==> src/rtl/trip_ctrl_pkg.sv <==
// Shared trip-state encodings and distance limit for the taxi meter front-end.
package trip_ctrl_pkg;

  typedef enum logic [1:0] {
    ST_IDLE = 2'd0,
    ST_RUN  = 2'd1,
    ST_WAIT = 2'd2
  } trip_state_t;

  localparam logic [19:0] DIST_MAX = 20'hFFFFF;

endpackage

==> src/rtl/trip_ctrl_key_filter.sv <==
// Push-button debouncer: 2-flop synchroniser plus stable-low timer, one press strobe per press.
module key_filter
  import trip_ctrl_pkg::*;
#(
  parameter logic [19:0] CNT_20MS = 20'd999_999
) (
  input  logic sys_clk,
  input  logic sys_rst_n,
  input  logic key_in,
  output logic key_flag
);

  logic        key_p0;
  logic        key_p1;
  logic        key_prev;
  logic [19:0] cnt;

  // Counter saturates at CNT_20MS so a held key strobes once; any high sample re-arms it.
  always_ff @(posedge sys_clk or negedge sys_rst_n) begin
    if (!sys_rst_n) begin
      key_p0   <= 1'b1;
      key_p1   <= 1'b1;
      key_prev <= 1'b1;
      cnt      <= '0;
      key_flag <= 1'b0;
    end else begin
      key_p0   <= key_in;
      key_p1   <= key_p0;
      key_prev <= key_p1;
      key_flag <= 1'b0;
      if ((key_p1 != key_prev) || key_p1) begin
        cnt <= '0;
      end else if (cnt != CNT_20MS) begin
        cnt <= cnt + 20'd1;
        if (cnt == CNT_20MS - 20'd1)
          key_flag <= 1'b1;
      end
    end
  end

endmodule

==> src/rtl/trip_ctrl.sv <==
// Taxi meter front-end: debounced keys, trip FSM, encoder prescaler and the
// registered encoder_pulses strobe that clocks the downstream fare counter.
module trip_ctrl
  import trip_ctrl_pkg::*;
#(
  parameter logic [19:0] CNT_20MS        = 20'd999_999,
  parameter logic [15:0] PULSES_PER_UNIT = 16'd1000,
  parameter logic [3:0]  PULSE_W         = 4'd4
) (
  input  logic        sys_clk,
  input  logic        sys_rst_n,
  input  logic        key_launch,
  input  logic        key_step,
  input  logic        encoder_raw,
  output logic        flag_key_launch,
  output logic        flag_key_step,
  output logic [19:0] distance,
  output logic        encoder_pulses
);

  logic        launch_flag;
  logic        step_flag;
  logic        enc_p0;
  logic        enc_p1;
  logic        enc_p2;
  logic        enc_rise;
  logic        trip_end;
  logic        inc_p1;
  logic        pulse_pend;
  logic        pulse_start;
  logic [3:0]  pw_cnt;
  logic [15:0] presc;
  trip_state_t state;

  key_filter #(.CNT_20MS(CNT_20MS)) u_key_launch (
    .sys_clk  (sys_clk),
    .sys_rst_n(sys_rst_n),
    .key_in   (key_launch),
    .key_flag (launch_flag)
  );

  key_filter #(.CNT_20MS(CNT_20MS)) u_key_step (
    .sys_clk  (sys_clk),
    .sys_rst_n(sys_rst_n),
    .key_in   (key_step),
    .key_flag (step_flag)
  );

  // Encoder synchroniser: p0/p1 resolve metastability, p2 holds the previous level.
  always_ff @(posedge sys_clk or negedge sys_rst_n) begin
    if (!sys_rst_n) begin
      enc_p0 <= 1'b0;
      enc_p1 <= 1'b0;
      enc_p2 <= 1'b0;
    end else begin
      enc_p0 <= encoder_raw;
      enc_p1 <= enc_p0;
      enc_p2 <= enc_p1;
    end
  end

  assign enc_rise = enc_p1 & ~enc_p2;
  assign trip_end = launch_flag & (state != ST_IDLE);

  // Trip FSM and distance accumulation; inc_p1 marks the cycle after a distance increment.
  always_ff @(posedge sys_clk or negedge sys_rst_n) begin
    if (!sys_rst_n) begin
      state           <= ST_IDLE;
      flag_key_launch <= 1'b0;
      flag_key_step   <= 1'b0;
      distance        <= '0;
      presc           <= '0;
      inc_p1          <= 1'b0;
    end else begin
      inc_p1 <= 1'b0;
      unique case (state)
        ST_IDLE: begin
          if (launch_flag) begin
            state           <= ST_RUN;
            flag_key_launch <= 1'b1;
            flag_key_step   <= 1'b0;
            distance        <= '0;
            presc           <= '0;
          end
        end
        ST_RUN: begin
          if (launch_flag) begin
            state           <= ST_IDLE;
            flag_key_launch <= 1'b0;
            flag_key_step   <= 1'b0;
          end else if (step_flag) begin
            state           <= ST_WAIT;
            flag_key_launch <= 1'b1;
            flag_key_step   <= 1'b1;
          end
          if (enc_rise) begin
            if (presc == PULSES_PER_UNIT - 16'd1) begin
              presc <= '0;
              if (distance != DIST_MAX) begin
                distance <= distance + 20'd1;
                inc_p1   <= 1'b1;
              end
            end else begin
              presc <= presc + 16'd1;
            end
          end
        end
        ST_WAIT: begin
          if (launch_flag) begin
            state           <= ST_IDLE;
            flag_key_launch <= 1'b0;
            flag_key_step   <= 1'b0;
          end else if (step_flag) begin
            state           <= ST_RUN;
            flag_key_launch <= 1'b1;
            flag_key_step   <= 1'b0;
          end
        end
        default: begin
          state           <= ST_IDLE;
          flag_key_launch <= 1'b0;
          flag_key_step   <= 1'b0;
        end
      endcase
    end
  end

  // A new pulse needs at least one low cycle after the previous one. Pending is
  // single-deep: a second increment while one is already pending is dropped, which
  // cannot happen while PULSES_PER_UNIT > PULSE_W + 2.
  assign pulse_start = inc_p1 | (pulse_pend & ~trip_end);

  always_ff @(posedge sys_clk or negedge sys_rst_n) begin
    if (!sys_rst_n) begin
      encoder_pulses <= 1'b0;
      pw_cnt         <= '0;
      pulse_pend     <= 1'b0;
    end else if (encoder_pulses) begin
      if (pw_cnt == PULSE_W - 4'd1) begin
        encoder_pulses <= 1'b0;
        pw_cnt         <= '0;
      end else begin
        pw_cnt <= pw_cnt + 4'd1;
      end
      if (trip_end)
        pulse_pend <= 1'b0;
      else if (inc_p1)
        pulse_pend <= 1'b1;
    end else begin
      pw_cnt <= '0;
      if (pulse_start)
        encoder_pulses <= 1'b1;
      pulse_pend <= pulse_pend & inc_p1 & ~trip_end;
    end
  end

endmodule

==> config.mk <==
export PLATFORM = ihp-sg13g2
export DESIGN_NAME = trip_ctrl
export DESIGN_NICKNAME = d
export VERILOG_FILES = /design/src/rtl/trip_ctrl_pkg.sv /design/src/rtl/trip_ctrl_key_filter.sv /design/src/rtl/trip_ctrl.sv
export SDC_FILE = /design/constraint.sdc
export NUM_CORES = 1
export LEC_CHECK = 0
export ABC_AREA = 1
export BUFFER_PORTS_ARGS = -buffer_cell sg13g2_buf_2
export CORE_MARGIN = 18
export CORE_UTILIZATION = 30
export CTS_CLUSTER_SIZE = 4
export DETAILED_ROUTE_END_ITERATION = 10
export PLACE_DENSITY = 0.53
export SKIP_CTS_REPAIR_TIMING = 1
export SLEW_MARGIN = 20
export SYNTH_ARGS = -nofsm -noshare
export SYNTH_HDL_FRONTEND = slang
export SYNTH_SLANG_ARGS = --single-unit
==> constraint.sdc <==
create_clock -name sys_clk -period 2.4 [get_ports sys_clk]
set_input_delay 0.48 -clock sys_clk [delete_from_list [all_inputs] [get_ports sys_clk]]
set_output_delay 0.48 -clock sys_clk [all_outputs]
set_load 0.005 [all_outputs]
Yosys cells after proc, flatten, opt, wreduce, memory -nomap -nowiden

Cells that the tools add are included.

Register bits after elaboration: 98
Input port bits: 5
Output and inout port bits: 23
Word-level logic and storage cells: 111

$add $sub $neg: 5
Equality and inequality tests: 19
Muxes and demuxes: 45
Bitwise operators: 8
Reductions and logical operators: 12

Operators with widths:

| operator                                               | count |
|---|---|
| 2-to-1 mux 20 bit                                      | 8 |
| adder 20 x 1 -> 20 bit (second input constant)         | 3 |
| != test 20 bit (second input constant)                 | 3 |
| 2-to-1 mux 16 bit                                      | 3 |
| equality test 20 bit (second input constant)           | 2 |
| one-hot mux 20 bit (2 select lines)                    | 1 |
| one-hot mux 16 bit (2 select lines)                    | 1 |
| 2-to-1 mux 1 bit                                       | 22 |
| adder 16 x 1 -> 16 bit (second input constant)         | 1 |
| equality test 16 x 10 -> 1 bit (second input constant) | 1 |
| != test 3 x 1 -> 1 bit (second input constant)         | 4 |
| 2-to-1 mux 2 bit                                       | 5 |
| 2-to-1 mux 4 bit                                       | 2 |
| nonzero test 2 bit                                     | 4 |
| != test 2 bit (second input constant)                  | 3 |
| one-hot mux 2 bit (3 select lines)                     | 1 |
| AND reduction 3 bit                                    | 2 |
| bitwise AND 1 bit                                      | 5 |
| AND reduction 5 bit                                    | 1 |
| adder 4 x 1 -> 4 bit (second input constant)           | 1 |
| equality test 4 x 2 -> 1 bit (second input constant)   | 1 |
| one-hot mux 1 bit (3 select lines)                     | 1 |
| equality test 2 x 1 -> 1 bit (second input constant)   | 1 |
| equality test 2 bit (second input constant)            | 1 |
| 9 further kinds                                        | 12 |

Depth between registers and ports, before layout

Word-level depth: 7
Mapped depth: 17
Gate-level depth less buffers: 17

By module

A second synthesis with hierarchy kept.

Cells, all modules: 603
Area total of the unflattened synthesis: 8872.3 um^2

Modules (own cells, without submodules):

| module     | times used | cells each | area each (um^2) | seq. area each (um^2) |
|---|---|---|---|---|
| trip_ctrl  | 1          | 317        | 4586.8           | 2400.5 |
| key_filter | 2          | 143        | 2142.8           | 1175.7 |

Worst setup path after synthesis

No wires, ideal clock.

Kind: reg2reg
From: reg distance[0]
To: reg distance[19]
Setup time: 0.118 ns
Arrival time: 1.682 ns
Data required time: 2.282 ns
Slack: 0.600 ns
Stages on the path, launching flop included: 15
Path buffers: 1
Clock period less this slack: 1.800 ns
Path through: dfrbpq_1 -> nand2_2 -> nor3_2 -> nand4_1 -> nor3_2 -> nand4_1 -> nor3_2 -> nand3_1 -> nor3_2 -> nand3_1 -> nand2_2 -> nand2_2 -> buf_8 -> nand2_2 -> nand2_2

Cells in the longest elaborated chain, start to end: 5
Elaborated cells on any way between the ends: 8
Classes of those cells: add/sub (1); eq/ne (2); mux (4); reduce/logical (1)

RTL lines:

| item                                | line             | source |
|---|---|---|
| from (decl)                         | trip_ctrl.sv:17  | `output logic [19:0] distance,` |
| from (signal assigned)              | trip_ctrl.sv:100 | `distance <= distance + 20'd1;` |
| adder 20 x 1 -> 20 bit              | trip_ctrl.sv:100 |  |
| 2-to-1 mux 20 bit                   | trip_ctrl.sv:99  | `if (distance != DIST_MAX) begin` |
| 2-to-1 mux 20 bit                   | trip_ctrl.sv:97  | `if (presc == PULSES_PER_UNIT - 16'd1) begin` |
| 2-to-1 mux 20 bit                   | trip_ctrl.sv:96  | `if (enc_rise) begin` |
| one-hot mux 20 bit (2 select lines) | trip_ctrl.sv:76  | `unique case (state)` |

Several ways; a longest one is shown, not always the timed one. The select of a mux whose other input is x is not followed.
A chain may end at the register's enable or synchronous reset.

Worst setup path after layout

From: reg distance[0]
To: reg distance[7]

Same word-level chain as after synthesis.

==> results.toml <==
[placed_design]
portBuffers = 27
post-dp-hpwl_mm = 9.73
gp_congestion = 0.445
placedCellCount = 607
post_dp_cell_area_um2 = 9020

[timing]
slew_viol_final = 0
min_period_ns = 2.21
hold_violations = 0
setup_viol = 0
clock.fmax_ghz = 0.452
drv_fanout = 1
tightest_slew_ns = 0.255
slew-limit-headroom = 0.898
skew_ns = 0.00594
finalCritPeriodShare = 0.921

[clocking]
cts_buffers = 17
clk_latency_ns = 0.30
htreeDepth = 4
cts_tree = "done"
clockBufferDepth = 2
clock_sinks = 97
clk_pin_slew_worst_paths_ns = 0.03
cts_root_buf = "buf_8"

[power_and_ir_drop]
p_sw_w = 0.000555
p_leak_nw = 1190
comb_power_share = 0.014
cellInternalPower_w = 0.00324
pwr-share-seq = 0.584
ir_drop_uv = 15600
power_density_nw_per_um2 = 384
p_clk_frac = 0.402
switching_share = 0.146

[detailed_routing]
avgViaCountPerCell = 5.82
wl_per_cell_um = 20.5
antenna_left = 0
drt_pass1_iterations = 4
vias = 3744
drt_wl_total_mm = 13.2
drc = 0
drt_iter0_drc = 146

[synth]
synth_nets = 563
synth_top_area_frac = 0.548
synth_cell_types = 26
synth_seq_area_share = 0.548
synthTopCellsByCount = "97 x dfrbpq_1, 88 x inv_1, 78 x nor2_1, 60 x nor3_1, 48 x nand2_2"
syn_avg_cell_area_um2 = 15.5
synthCells = 558
syn_area_um2 = 8670
synth_seq_cells = 97
yosysTopAreaCell = "dfrbpq_1"
synth_ff_type = "dfrbpq_1"
ys.warnings.count = 1
synth.area.top_cells = "dfrbpq_1 55%, nor2_1 6.5%, nor3_1 6.3%, nand2_2 6.0%, inv_1 5.5%"
post-synth-top-count-cell = "dfrbpq_1"

[setup_path]
required_ns = 2.59
cp_data_arrival_time_ns = 2.40
worstSetupEndpointType = "flop"
critical_path_class = "reg2reg"
cp_max_fo = 8
cp-startpoint = "distance[0]$_DFFE_PN0P_"
r2r_start = "distance[0]$_DFFE_PN0P_"
cp-start-kind = "flop"

[hold_path]
holdCritStartpoint = "enc_p0$_DFF_PN0_"
hp-class = "reg2reg"

[cells_and_area]
antenna_cells = 0
fin_cells = 643
drive_gt1_frac = 0.182
fin_area_um2 = 9890
nets = 635
syn_to_final_growth_pct = 14.0

[floorplanning]
tap-cell-count = 0
core_area_um2 = 28200
io_pins = 28
initial_core_util = 0.308
dieHeight_um = 206
dieArea_um2 = 42400
die_w_um = 206
rows = 44

[grt]
grt_pass1_vias = 3822
grt_start_max_net_pins = 17
overflow = 0
grt_antenna_before_repair = 0
grt_pass1_wl_mm = 22.0
grt_usage = 0.0441

[job]
maxCapViolCount = 0

[outcome]
violations = "max-fanout violations"
status = "finished, violations left"
[power by group through the flow]
stage	clock, W	sequential, W	combinational (W)
6_report	0.00152	0.00222	0.0000530
4_1_cts	0.00156	0.00222	0.0000542
5_1_grt	0.00162	0.00222	0.0000607
2_1_floorplan	0	0.00223	0.0000202
3_5_place_dp	0	0.00224	0.0000548
3_3_place_gp	0	0.00224	0.0000535
[final timing paths]
check	to	slack [ns]	cells after the start
setup / recovery	distance[7]$_DFFE_PN0P_	0.19	15
hold / removal	enc_p1$_DFF_PN0_	0.19	0
setup reg to reg	distance[7]$_DFFE_PN0P_	0.19	15
hold reg to reg	enc_p1$_DFF_PN0_	0.19	0
max in group asynchronous	distance[8]$_DFFE_PN0P_	1.31	4
min in group asynchronous	u_key_launch.cnt[18]$_DFFE_PN0P_	0.43	1
[metal layers]
layer   track usage  wire length, µm  up-vias
Metal5            0                0        -
Metal4     0.000105              237        0
Metal3       0.0708             5840       46
Metal2        0.110             7120     1660
Metal1            -                -     2038
[layout by cell type (no fill, tap or decap), types with 3 or more instances in the layout]
cell type / Yosys / layout
nor3_2: 8 / 8
o21ai_1: 18 / 18
nor2_2: 6 / 6
buf_16: 0 / 16
nor3_1: 60 / 60
inv_1: 88 / 103
nand3_1: 35 / 35
nor2_1: 78 / 78
dfrbpq_1: 97 / 97
nand2_1: 45 / 45
nand4_1: 11 / 11
nand2_2: 48 / 48
nand2b_1: 4 / 4
and2_1: 3 / 3
nor4_1: 6 / 6
a21oi_1: 19 / 19
buf_1: 5 / 28
nor2b_1: 8 / 8
a22oi_1: 5 / 5
buf_2: 0 / 33
[cell families after synthesis]
kind of cell	synth area share
and+or+nand+nor	0.330
buffers and inverters	0.0724
DFF	0.548
AOI/OAI and AO/OA	0.0483
xor gates and xnor gates	0.00167
[state kept, by name (all words and copies together), names as in the netlist, 4 cells and up]
name / flops
distance: 20
pw_cnt: 4
presc: 16
u_key_step.cnt: 20
u_key_launch.cnt: 20
[cell type report]
cell class	instances	area, µm²
clock buffer	17	749
clock inverter	15	81.6
fill	1821	18300
inverter	90	497
multi-input combinational	362	3290
sequential	97	4750
timing repair buffer	62	517
[per-stage QoR]
| step | setup TNS, ns | total power (W) | setup WS [ns] | hold slack (ns) | utilization |
|---|---|---|---|---|---|
| after floorplan | 0 | 0.00225 | 0.600 | 0.184 | - |
| after CTS | 0 | 0.00383 | 0.0962 | 0.196 | 0.349 |
| after detailed placement | 0 | 0.00229 | 0.0937 | 0.188 | 0.320 |
| after global placement | 0 | 0.00229 | 0.204 | 0.186 | 0.320 |
| final | 0 | 0.00379 | 0.190 | 0.194 | 0.351 |
| after global routing | -0.0845 | 0.00390 | -0.0164 | 0.204 | 0.351 |
[worst max-delay path: stages, from the launching register on]
cell,delay (ns)
dfrbpq_1,0.23
nand2_2,0.09
nor3_2,0.14
nand4_1,0.13
buf_2,0.12
nor3_2,0.14
nand4_1,0.18
nor3_2,0.13
nand3_1,0.14
nor3_2,0.12
nand3_1,0.14
nand2_2,0.09
buf_1,0.15
buf_4,0.15
nand3_1,0.10
nand2_2,0.05
(Power assumes the default switching activity.)
